--- src/rtl/dac_pkg.sv ---
// ============================================================================
// dac_pkg : shared types and helpers for the DAC SPI transmitter
// Revision: 1.0
// ============================================================================
`default_nettype none

package dac_pkg;

  localparam int FRAME_BITS = 24;

`ifdef DAC_LDAC_EN
  typedef enum logic [1:0] {
    S_IDLE  = 2'd0,
    S_SHIFT = 2'd1,
    S_GAP   = 2'd2,
    S_LDAC  = 2'd3
  } dac_state_t;
`else
  typedef enum logic [1:0] {
    S_IDLE  = 2'd0,
    S_SHIFT = 2'd1,
    S_GAP   = 2'd2
  } dac_state_t;
`endif

  // Two's complement to offset binary: flipping the sign bit maps -32768..32767 onto 0..65535.
  function automatic logic [15:0] to_offset_binary(input logic signed [15:0] v);
    return {~v[15], v[14:0]};
  endfunction

endpackage

`default_nettype wire

--- src/rtl/sclk_tick_gen.sv ---
// ============================================================================
// sclk_tick_gen : one-cycle tick every CLK_DIV clocks while enabled
// Revision: 1.0
// ============================================================================
`default_nettype none

module sclk_tick_gen #(
  parameter int unsigned CLK_DIV = 2
) (
  input  logic clk,
  input  logic rst_n,
  input  logic en_i,
  output logic tick_o
);

  localparam int CNT_W = (CLK_DIV > 1) ? $clog2(CLK_DIV) : 1;

  logic [CNT_W-1:0] cnt_q;

  assign tick_o = en_i && (cnt_q == CNT_W'(CLK_DIV - 1));

  always_ff @(posedge clk or negedge rst_n) begin
    if (!rst_n) begin
      cnt_q <= '0;
    end else if (!en_i || tick_o) begin
      cnt_q <= '0;
    end else begin
      cnt_q <= cnt_q + 1'b1;
    end
  end

endmodule

`default_nettype wire

--- src/rtl/dac_spi_tx.sv ---
// ============================================================================
// dac_spi_tx : serialises 16-bit samples into 24-bit SPI mode-0 DAC frames
// Optional LDAC strobe after each frame: define DAC_LDAC_EN
// Revision: 1.0
// ============================================================================
`default_nettype none

module dac_spi_tx
  import dac_pkg::*;
#(
  parameter int unsigned CLK_DIV = 2,
  parameter int unsigned CS_GAP  = 2,
  parameter logic [7:0]  CMD     = 8'h30,
  parameter int unsigned LDAC_W  = 2
) (
  input  logic        clk,
  input  logic        rst_n,
  input  logic [15:0] value,
  input  logic        valid,
  output logic        ready,
  output logic        dac_cs_n,
  output logic        dac_sclk,
`ifdef DAC_LDAC_EN
  output logic        dac_ldac_n,
`endif
  output logic        dac_mosi
);

  // One counter serves both the CS gap and the LDAC pulse, so size it for the larger.
  localparam int unsigned WAIT_MAX = (CS_GAP > LDAC_W) ? CS_GAP : LDAC_W;
  localparam int          WAIT_W   = $clog2(WAIT_MAX + 1);

  dac_state_t              state_q;
  logic [FRAME_BITS-1:0]   frame_q;
  logic [4:0]              bit_cnt_q;
  logic [WAIT_W-1:0]       wait_cnt_q;
  logic                    sclk_q;
  logic                    cs_n_q;
  logic                    ready_q;
  logic                    sclk_tick;
`ifdef DAC_LDAC_EN
  logic                    ldac_n_q;
`endif

  sclk_tick_gen #(
    .CLK_DIV (CLK_DIV)
  ) u_tick (
    .clk    (clk),
    .rst_n  (rst_n),
    .en_i   (state_q == S_SHIFT),
    .tick_o (sclk_tick)
  );

  always_ff @(posedge clk or negedge rst_n) begin
    if (!rst_n) begin
      state_q    <= S_IDLE;
      frame_q    <= '0;
      bit_cnt_q  <= '0;
      wait_cnt_q <= '0;
      sclk_q     <= 1'b0;
      cs_n_q     <= 1'b1;
      ready_q    <= 1'b1;
`ifdef DAC_LDAC_EN
      ldac_n_q   <= 1'b1;
`endif
    end else begin
      case (state_q)
        S_IDLE: begin
          if (valid && ready_q) begin
            frame_q   <= {CMD, to_offset_binary(value)};
            bit_cnt_q <= 5'(FRAME_BITS - 1);
            cs_n_q    <= 1'b0;
            sclk_q    <= 1'b0;
            ready_q   <= 1'b0;
            state_q   <= S_SHIFT;
          end
        end

        S_SHIFT: begin
          if (sclk_tick) begin
            if (!sclk_q) begin
              sclk_q <= 1'b1;
            end else begin
              // Zeros shift in, so MOSI is already low once the last bit leaves.
              sclk_q  <= 1'b0;
              frame_q <= {frame_q[FRAME_BITS-2:0], 1'b0};
              if (bit_cnt_q == 5'd0) begin
                cs_n_q     <= 1'b1;
                wait_cnt_q <= '0;
                state_q    <= S_GAP;
              end else begin
                bit_cnt_q <= bit_cnt_q - 5'd1;
              end
            end
          end
        end

        S_GAP: begin
          if (wait_cnt_q == WAIT_W'(CS_GAP - 1)) begin
            wait_cnt_q <= '0;
`ifdef DAC_LDAC_EN
            ldac_n_q   <= 1'b0;
            state_q    <= S_LDAC;
`else
            ready_q    <= 1'b1;
            state_q    <= S_IDLE;
`endif
          end else begin
            wait_cnt_q <= wait_cnt_q + 1'b1;
          end
        end

`ifdef DAC_LDAC_EN
        S_LDAC: begin
          if (wait_cnt_q == WAIT_W'(LDAC_W - 1)) begin
            wait_cnt_q <= '0;
            ldac_n_q   <= 1'b1;
            ready_q    <= 1'b1;
            state_q    <= S_IDLE;
          end else begin
            wait_cnt_q <= wait_cnt_q + 1'b1;
          end
        end
`endif

        default: begin
          state_q <= S_IDLE;
        end
      endcase
    end
  end

  assign ready      = ready_q;
  assign dac_cs_n   = cs_n_q;
  assign dac_sclk   = sclk_q;
  assign dac_mosi   = frame_q[FRAME_BITS-1];
`ifdef DAC_LDAC_EN
  assign dac_ldac_n = ldac_n_q;
`endif

endmodule

`default_nettype wire
--- config.mk ---
export PLATFORM = asap7
export DESIGN_NAME = dac_spi_tx
export DESIGN_NICKNAME = d
export VERILOG_FILES = /design/src/rtl/dac_pkg.sv /design/src/rtl/sclk_tick_gen.sv /design/src/rtl/dac_spi_tx.sv
export SDC_FILE = /design/constraint.sdc
export NUM_CORES = 1
export LEC_CHECK = 0
export BUFFER_PORTS_ARGS = -buffer_cell BUFx2_ASAP7_75t_R
export CORE_ASPECT_RATIO = 0.6
export CORE_UTILIZATION = 40
export CORNER = BC
export CTS_CLUSTER_SIZE = 40
export DETAILED_ROUTE_END_ITERATION = 10
export MAX_ROUTING_LAYER = M5
export PLACE_DENSITY = 0.63
export SLEW_MARGIN = 10
export SYNTH_ARGS = -nofsm -noshare
export SYNTH_HDL_FRONTEND = slang
export SYNTH_SLANG_ARGS = --single-unit
--- constraint.sdc ---
# times in ps, capacitances in fF
create_clock -name clk -period 250 [get_ports clk]
set_input_delay 12.5 -clock clk [delete_from_list [all_inputs] [get_ports clk]]
set_output_delay 12.5 -clock clk [all_outputs]
set_load 2 [all_outputs]
==> summary.md, run 1 <==
The async set-reset flop share out of synthesis is 100%. The run gives 0 as the number of remaining DRC errors. Buffers added to address setup during post-CTS repair amount to 0. The highest clock rate was 4.72 GHz; the vertical die dimension was 8.62 um. The synthesized design devotes to its leading area cell type 48.0% of total area. The detailed router put a total of 277 um of wire on M2. After synthesis, flip-flops and latches occupy 48.0% of the total area. Setup repair after global routing left no endpoint under its margin. The total wire length is 582 um. The count of H-tree levels built during CTS came out at 2. The slack of the worst reg-to-reg path is 38 ps, and the post-layout net count is 301. The clock period could shrink to 212 ps.

Across the run, the number of max-cap violations was 0. The netlist uses 28 different library cells. For this block, the initial DRC count from the detailed router was 63. The run finished with clean final reports. The number of pins with negative max-slew slack in the final report is 0, and the worst path buffer plus inverter count is 2. The tools report the via count as 2,122. The tools report the remaining antenna violation count after routing as 0.

Among cell families on the critical path, the largest total delay comes from simple AND/OR/NAND/NOR gates. A synthesized cell averages 0.143 um^2. Entering global routing, the biggest net connects 38 pins. At the pin with the least slew margin, the transition time is 132 ps.

Data on the critical path is required at its endpoint by 287 ps. Hold repair after CTS inserted 21 buffers. The design draws 1.01 mW. The run gives 1 as the count of yosys warnings during synthesis. For this design, the slowest cell found on the critical path is DFFASRHQNx1. The length in cells of the worst reg-to-reg path was 5; the M3 wirelength from detailed routing was 254 um.

TritonCTS built the clock tree. In this run, synthesis produced a sequential element count of 37. Global routing used 8.54% of the available tracks across all layers. Detailed routing placed a total of 39 um of wire on M4.

The run gives 44.6 ps as the setup slack after placement. At the worst endpoint, the arrival time is 249 ps. The die is 13.0 um wide. The delay of the slowest critical-path stage is 60 ps.

For the final database, setup skew stands at 2.65 ps. For this run the aggregate overflow at the end of global routing stands at 0. The run gives 1,979 as the via count of the first global-routing pass. The tools report the sort of element at the start of the critical path as a register.

Counting the buffers created by CTS gives 5. No sink is reached through more buffers than the 2 on the longest clock path. The critical path goes through BUFx3, OR4x2, BUFx3, AND2x2, AO22x1. The detailed-route vias per instance came out at 6.41. The wire length of the first global-routing pass was 949 um; the area of the die was 112 um^2. The commonest cells after synthesis are 37 x DFFASRHQNx1, 35 x AND3x1, 27 x INVx1.

For the clock net sink count, the log shows 37. DFFASRHQNx1 takes more of the synthesized area than any other cell. Of the cells placed in the final design, the portion with a size suffix greater than 1 is 25.8%. The final-report setup violation count came out at 0. By area the synthesized netlist is led by DFFASRHQNx1 48%, AND3x1 10%, AOI21x1 6.8%.

The worst setup path is of the reg2reg kind. The cell that appears most often on the critical path is BUFx3. The per-cell routed wire length was 1.76 um. After clock tree synthesis, the repair step resized 0 gates. Synthesis produced 204 cells. The tools report the total inserted antenna cells as 0.

Counting the fill cells in the layout gives 381. The first detailed-routing pass ran for 3 iterations. The startpoint identified for the worst register-to-register timing path is state_q[0]. In this run the worst path has a maximum fanout of 23. For the count of final hold-check violations, the log shows 0.

After clock tree synthesis, the clock-pin slew on the worst setup and hold paths is 18 ps. Once detailed placement completed, the half-perimeter wirelength came to 385 um. Headroom to the max-slew limit came out at 58.9%. The region available for standard cell placement spans 71.0 um^2.

The tools report the maximum ir drop on the vdd rail as 10,400 uV. Of the available clock period, the critical path in the final layout requires 84.8%. Once the floorplan was initialized, standard cells occupied 41.2% of the core. Predominant post-synthesis flop cell: DFFASRHQNx1.

The total negative setup slack was 0 ps. The clock insertion delay at the later pin of the skew report was 42 ps; the netlist area before placement was 29.2 um^2. In this run the static leakage power is 17.2 nW.

Dividing total power by cell area gives a power density of 28,300 mW/mm^2. Yosys instantiated no cell more often than DFFASRHQNx1. The run gives 23 as the number of primary I/O pins.

In this run the clock root is driven by a BUFx4. The area overhead of the layout relative to synthesis was 22.0%. The worst hold-check path type is in2async.

The kind of end point of the critical path is a register. Input and output buffers added on the ports amount to 22. Hold is met by 0.787 ps. The global placement routability congestion was 0.545. The floorplan has 24 rows. The tools report the capture point of the worst reg-to-reg path as frame_q[0]. The post-layout worst setup margin came out at 37.9 ps.
## through the flow
| step | std cells | instance area [um^2] | util (%) |
|---|---|---|---|
| finish | 331 | 35.7 | 50.2 |
| global route | 331 | 35.7 | 50.2 |
| CTS | 331 | 35.7 | 50.2 |
| detailed placement | 302 | 33.0 | 46.5 |
| global placement | 302 | 33.0 | 46.5 |
| floorplan | 240 | 30.8 | - |
## cell families after synthesis
logic type	after synthesis	synth area share (%)
XOR/XNOR	1	0.549
buffers and inverters	43	9.13
flip-flops	37	48.0
AND/OR/NAND/NOR	63	19.8
other	1	0.150
AO/OA/AOI/OAI	59	22.4
## worst max path at each step
stage / slack (ps) / end / cells after the start / from
6_report: 38 / frame_q[0] / 5 / state_q[0]
5_1_grt: 35 / frame_q[0] / 5 / state_q[0]
4_1_cts: 40 / frame_q[0] / 5 / state_q[0]
3_5_place_dp: 45 / frame_q[0] / 5 / state_q[0]
3_3_place_gp: 48 / frame_q[0] / 5 / state_q[0]
2_1_floorplan: 81 / frame_q[23] / 6 / state_q[1]
## per-layer routing
| metal | track usage, % | vias to the layer above | part of all wire [%] |
|---|---|---|---|
| M5 | 1.14 | 0 | 1.7 |
| M7 | - | - | 0 |
| M6 | - | 0 | 0 |
| M4 | 2.13 | 14 | 6.7 |
| M2 | 18.2 | 1197 | 48 |
| M1 | - | 824 | - |
| M3 | 11.1 | 87 | 44 |
## flip-flops by register name, summed over array words and instances (netlist names)
signal	flops
bit_cnt_q	5
dac_cs_n	1
dac_sclk	1
frame_q	24
ready	1
state_q	2
u_tick.cnt_q	1
wait_cnt_q	2
## where the power goes
| part | internal [mW] | switching (mW) |
|---|---|---|
| registers | 0.336 | 0.0767 |
| clock network | 0.111 | 0.0760 |
| logic | 0.196 | 0.216 |
## layout make-up
class / instances / area [um^2] / share of cell area (%)
clock buffer: 8 / 1.09 / 3.07
inverter: 29 / 1.31 / 3.68
multi-input combinational: 123 / 12.5 / 35.0
sequential: 37 / 14.0 / 39.3
tap: 48 / 1.40 / 3.92
tie: 37 / 1.62 / 4.54
timing repair buffer: 49 / 3.72 / 10.4
## cells in the final DEF, fill, tap and decap left out, types with 3 or more instances in the layout
| master | count |
|---|---|
| AND2x2 | 5 |
| AND3x1 | 35 |
| AND4x1 | 6 |
| AO21x1 | 18 |
| AO22x1 | 3 |
| AOI21x1 | 17 |
| BUFx2 | 43 |
| BUFx3 | 5 |
| BUFx4 | 5 |
| DFFASRHQNx1 | 37 |
| INVx1 | 27 |
| NAND2x1 | 4 |
| OA21x2 | 4 |
| OAI21x1 | 8 |
| OR4x1 | 7 |
| TIEHIx1 | 37 |
## worst reg2reg max path: stages (launching register included)
cell,delay [ps]
DFFASRHQNx1,60
BUFx3,27
OR4x2,37
BUFx3,29
AND2x2,32
AO22x1,23
Power figures use the tool's default switching activity.
==> run 2: changes to the inputs <==
Clock period 250 ps to 200 ps, I/O delays scaled along.
==> summary.md, run 2 (same netlist as run 1, synthesis figures left out) <==
The core utilization of the finished layout is 50.6%, and the total wire length is 568 um. Core region area: 71.0 um^2. The tightest slew margin relative to the limit is 59.3%, and the quantity of hold-fixing buffers added after cts is 22. The run gives 6 as the count of final hold-check violations.

The share of total power in the clock network was 14.7%; the worst endpoint data arrival time was 213 ps. In this run the power density over the cells is 34,100 mW/mm^2. The top fanout value on the critical path works out to 23. M3 wirelength from detailed routing: 241 um.

The per-cell routed wire length was 1.69 um; the delay of the slowest critical-path stage was 51 ps. Across all layers, the routed design uses 2,167 vias. Setup repair after global routing left no endpoint under its margin. TritonCTS built the clock tree.

Relative to the synthesized area, the layout overhead comes to 22.9%. Switching power share of the total: 37.5%. The final reports fail on hold timing. The data required time at the worst endpoint was 230 ps; the starting density of the core was 41.2%. In this design, the critical path's most frequently occurring cell is BUFx3.

The number of resized instances in the post-cts repair step came out at 0. The tools report the critical register-to-register path startpoint as state_q[0]. The first routing iteration left 46 violations. The largest registers in the layout are frame_q x24, bit_cnt_q x5.

The run gives 275 um as the detailed-routing wirelength on M2. The pin count of the biggest net entering global routing came out at 38. The number of buffers added by the clock tree synthesis step was 5; the number of pins with negative max-slew slack in the final report was 0. The logs give 0 ps for the total negative setup slack and 12,400 uV for the maximum ir drop on the vdd rail. For this run, the top clock speed supported by timing is 5.45 GHz. The detail route stage leaves a number of antenna-violating nets equal to 0. Post-layout worst setup margin: 16.6 ps.

The tools report the final-report setup violation count as 0. The count of input and output buffers was 22. Measured along the x axis, the die boundary spans 13.0 um. STA classifies the critical path endpoint as a register. At the later pin of the worst-skew pair, clock insertion delay measures 41 ps.

The clock tree synthesis step divided the H-tree into 2 levels. The tools report the combinational fraction of design power as 43.8%. The repair_antennas step left the layout with diodes totalling 0. The run gives 4 as the iteration count of the initial detailed-routing pass.

Of the cells placed in the final design, the portion with a size suffix greater than 1 is 27.3%. After detailed routing, the number of vias per cell comes to 6.43. The number of buffers inserted to repair setup after CTS is 0, and the row count is 24. The run gives 0.767 mW as the internal power. Summing internal, switching and leakage power gives 1.23 mW. The routed design uses 43 um of M4 wire.

The total overflow left after global routing is 0. Post-route clock skew: 2.54 ps. Leaving out fill and tap cells, the most frequent cell in the layout is BUFx2. For this design the static power due to leakage is 17.5 nW. The number of flip-flops under the largest register name came out at 24. Global routing used 8.25% of the available tracks across all layers. The most critical setup path has its startpoint at state_q[0].

The tools report the clock net sink count as 37. Across the run, the number of max-cap violations was 0. The run finished, with violations left. The run gives 1,875 as the via count of the first global-routing pass. For the switching power summed over all nets, the log shows 0.460 mW. Walking the worst path, the cells encountered are INVx2, BUFx3, NAND2x1, BUFx3, OAI22x1, AO32x1.

The fraction of the cycle the final worst path needs was 91.7%. The library cells used most frequently in the layout, excluding fill and tap cells, are 45 x BUFx2, 37 x DFFASRHQNx1, 37 x TIEHIx1. During I/O placement, the number of pins put on the boundary was 23. The setup slack after placement is 23.9 ps. The tightest min-delay check is of the in2async type. The first global-routing pass estimated 925 um of wire. The HPWL after detailed placement is 384 um. The number of remaining DRC errors came out at 0. After clock tree synthesis, the clock-pin slew on the worst setup and hold paths is 17 ps. The run gives 2 as the maximum buffer depth of the clock tree.

Register with the most flip-flops: frame_q. The logs give 112 um^2 for the area of the die and 41.5% for the sequential share of power. The sort of element at the start of the critical path was a register. Counting I/O delays and the setup requirement, the final critical path takes 183 ps. The net count of the finished layout is 308.

For the minimum hold slack, the log shows -1.49 ps. The slowest stage of the critical path is the DFFASRHQNx1 cell. The vertical die dimension was 8.62 um.

In this run the clock root is driven by a BUFx4. For the pin with the worst max-slew slack, the measured transition is 130 ps. Routability-driven placement finished with a final weighted congestion of 0.567.

The critical setup path kind is reg2reg.
-- run 2: cell types whose count changed in the layout (fill, tap and decap cells not counted), sizes merged --
cell,previous run,this run
BUF,57,63
-- run 2: worst max-delay path: cells and delay by family (launching register included) --
kind | cells | cell delay, ps
AOI/OAI and AO/OA | 2 | 36
buffers and inverters | 3 | 60
DFF | 1 | 51
and+or+nand+nor | 1 | 13
-- run 2: area by class of cell --
class | instances | area [um^2]
tie cells | 37 | 1.62
inverters | 29 | 1.31
flip-flops and latches | 37 | 14.0
fillers | 383 | 35.1
clock buffers | 7 | 0.758
well taps | 48 | 1.40
multi-input cells | 123 | 12.5
repair buffers | 56 | 4.32
-- run 2: final timing paths --
path	end	cells after the start	slack, ps
max	bit_cnt_q[3]	6	17
min	dac_sclk	2	-1
max reg2reg	bit_cnt_q[3]	6	17
min reg2reg	frame_q[17]	1	38
max in group asynchronous	dac_cs_n	2	143
min in group clk	frame_q[14]	5	3
-- run 2: power groups by stage --
stage	combinational [mW]	clock [mW]	sequential (mW)
2_1_floorplan	0.452	0	0.506
3_3_place_gp	0.524	0	0.516
3_5_place_dp	0.528	0	0.514
4_1_cts	0.538	0.182	0.508
5_1_grt	0.564	0.188	0.515
6_report	0.537	0.181	0.509
-- run 2: metal layers --
metal | part of all wire [%] | GRT usage, %
M6 | 0 | -
M2 | 48 | 18.8
M5 | 1.4 | 0.993
M3 | 42 | 9.73
M4 | 7.6 | 2.13
M7 | 0 | -
-- run 2: per-stage QoR --
| stage | cell area [um^2] | cells |
|---|---|---|
| after floorplan | 30.8 | 240 |
| after global placement | 33.6 | 308 |
| after detailed placement | 33.6 | 308 |
| after CTS | 35.9 | 337 |
| after global routing | 35.9 | 337 |
| final | 35.9 | 337 |
==> run 3: changes to the inputs <==
Settings changed: CORE_MARGIN set to 2.
==> summary.md, run 3 (same netlist as run 1, synthesis figures left out) <==
Clock tree synthesis inserted a total of 5 buffers. At the worst endpoint, the required time is 239 ps. The logs give 2 for the maximum buffer depth of the clock tree and 424 um for the sum of net half-perimeters after detailed placement. After layout, the worst path uses 91.6% of the clock period.

In the final design database the tool counted 314 nets. STA classifies the critical path endpoint as a register. Count of final hold-check violations: 0. The number of pins with negative max-slew slack in the final report is 0, and the area overhead of the layout relative to synthesis is 25.7%. Critical setup path kind: reg2reg. For the reported max-cap violation count, the log shows 0. The detailed router put a total of 289 um of wire on M2. The M3 wirelength from detailed routing came out at 251 um. The detailed-route vias per instance is 6.56, and the pin slew with the least headroom to its limit is 86.9 ps. TritonCTS built the clock tree. From bottom edge to top edge, the die measures 10.6 um. The tree is rooted in a BUFx4. The number of primary I/O pins came out at 23. Fraction of final layout cells sized beyond drive strength 1: 29.1%. Total power density per cell area: 34,900 mW/mm^2.

Dividing the detail-routed wire length by the instance count gives 1.83 um. After clock tree synthesis, the clock-pin slew on the worst setup and hold paths is 17 ps. Row count: 23.

Setup violations remaining at the end of the flow were counted as 0. For the core utilization of the finished layout, the log shows 54.0%. The clock arrives with 2.77 ps of skew. The tools report the pin count of the biggest net entering global routing as 25. The flow ran to the end, and the final reports show no timing, DRC or antenna violations.

The run gives 2,037 as the via count of the first global-routing pass. The run gives 1.28 mW as the total power consumption of the routed design. The routed layout has 2,242 vias. Setup repair after global routing left no endpoint under its margin.

For this run, design rule violations remaining after detail routing come to 0. The global placement routability congestion was 0.570. The logs give 0 for the remaining antenna violation count after routing and 2 for the count of H-tree levels built during CTS.

Leaving out fill and tap cells, the most frequent cells in the layout are 49 x BUFx2, 37 x DFFASRHQNx1, 37 x TIEHIx1. The clock insertion delay at the later pin of the skew report is 41 ps, and the leakage power of the design is 18.4 nW. The clock net sink count was 37; the area of placed instances was 33.8 um^2. After routing, the total negative slack on setup checks comes to 0 ps. The worst hold-check path type is in2reg.

The number of resized instances in the post-cts repair step is 0, and the count of input and output buffers is 22. The first routing iteration left 41 violations. The first global-routing pass estimated 983 um of wire. The largest registers in the layout are frame_q x24, bit_cnt_q x5. Summed over all nets, wire length on M4 after detailed routing comes to 63 um. For this block, the routed nets add up to 627 um of wire.

The maximum ir drop on the vdd rail is 18,300 uV. The logs give 5.46 GHz for the highest clock rate and 368 for the total of fill cells in the finished design. In this run the worst path has a maximum fanout of 17.

In the global route stage, overall resource usage came out at 6.17%. At the worst endpoint, the arrival time is 222 ps. frame_q holds more flip-flops than any other register.

Measured against its own limit, the worst slew margin works out to 72.9%. The time the final worst path needs with I/O delays and setup is 183 ps, and the width of the die is 15.0 um. The leading cell type in the layout, fill and taps excluded was BUFx2. The register with the most flip-flops in the layout has 24 of them. For the post-layout instance area, the log shows 36.7 um^2. The core region is 68.1 um^2.

Sort of element at the start of the critical path: a register. The repair_antennas step left the layout with diodes totalling 0. Global routing finished with a remaining overflow of 0. The die covers 160 um^2. The pre-antenna-repair detailed-routing pass consisted of 4 iterations.

Once the floorplan was initialized, standard cells occupied 42.9% of the core.
-- run 3: changes by cell type in the layout (fill, tap and decap cells not counted), sizes merged --
cell  before  now
BUF       63   70
-- run 3: per-stage QoR --
stage               worst slack [ps]  hold slack [ps]  std cells
floorplan                       31.3            -15.8        240
global placement                24.9             25.6        308
detailed placement              23.4             25.8        308
CTS                             20.1             1.45        342
global route                    12.7             2.37        342
finish                          16.9             2.39        342
-- run 3: power by group --
part	switching [mW]	leakage, nW	total (mW)	internal (mW)
Combinational	0.283	13.3	0.547	0.264
Clock	0.0941	0.881	0.227	0.133
Sequential	0.0897	4.28	0.509	0.419
-- run 3: path summary, 6_finish.rpt --
kind	startpoint	end	slack [ps]	cells past startpoint
worst min register to register	frame_q[22]	frame_q[22]	38	1
min in group asynchronous	rst_n	dac_cs_n	12	5
max in group asynchronous	rst_n	frame_q[12]	148	5
worst max-delay path	state_q[1]	frame_q[0]	17	5
worst max register to register	state_q[1]	frame_q[0]	17	5
worst min-delay path	value[8]	frame_q[8]	2	5
-- run 3: worst max-delay path: stages, from the launching register on --
cell	delay, ps
DFFASRHQNx1	49
INVx3	11
OR4x1	37
BUFx3	28
AND2x2	28
AO22x1	22
-- run 3: cell type report --
| class | instances | area (um^2) | area share, % |
|---|---|---|---|
| Tap cell | 46 | 1.34 | 3.65 |
| Tie cell | 37 | 1.62 | 4.40 |
| Inverter | 29 | 1.31 | 3.57 |
| Multi-Input combinational cell | 123 | 12.5 | 34.0 |
| Sequential cell | 37 | 14.0 | 38.2 |
| Clock buffer | 8 | 1.05 | 2.86 |
| Timing Repair Buffer | 62 | 4.90 | 13.3 |
-- run 3: what timing repair did --
action                                 CTS  global route
hold buffers                            26             0
setup buffers                            0             0
endpoints found under the hold margin   43             0
-- run 3: routing by layer --
layer  up-vias  part of all wire (%)  GRT usage (%)
M1         850                     -              -
M2        1241                    46           12.3
M3         132                    40           7.67
M4          19                    10           1.81
M5           0                   3.5           1.45
M6           0                     0              -
M7           -                     0              -
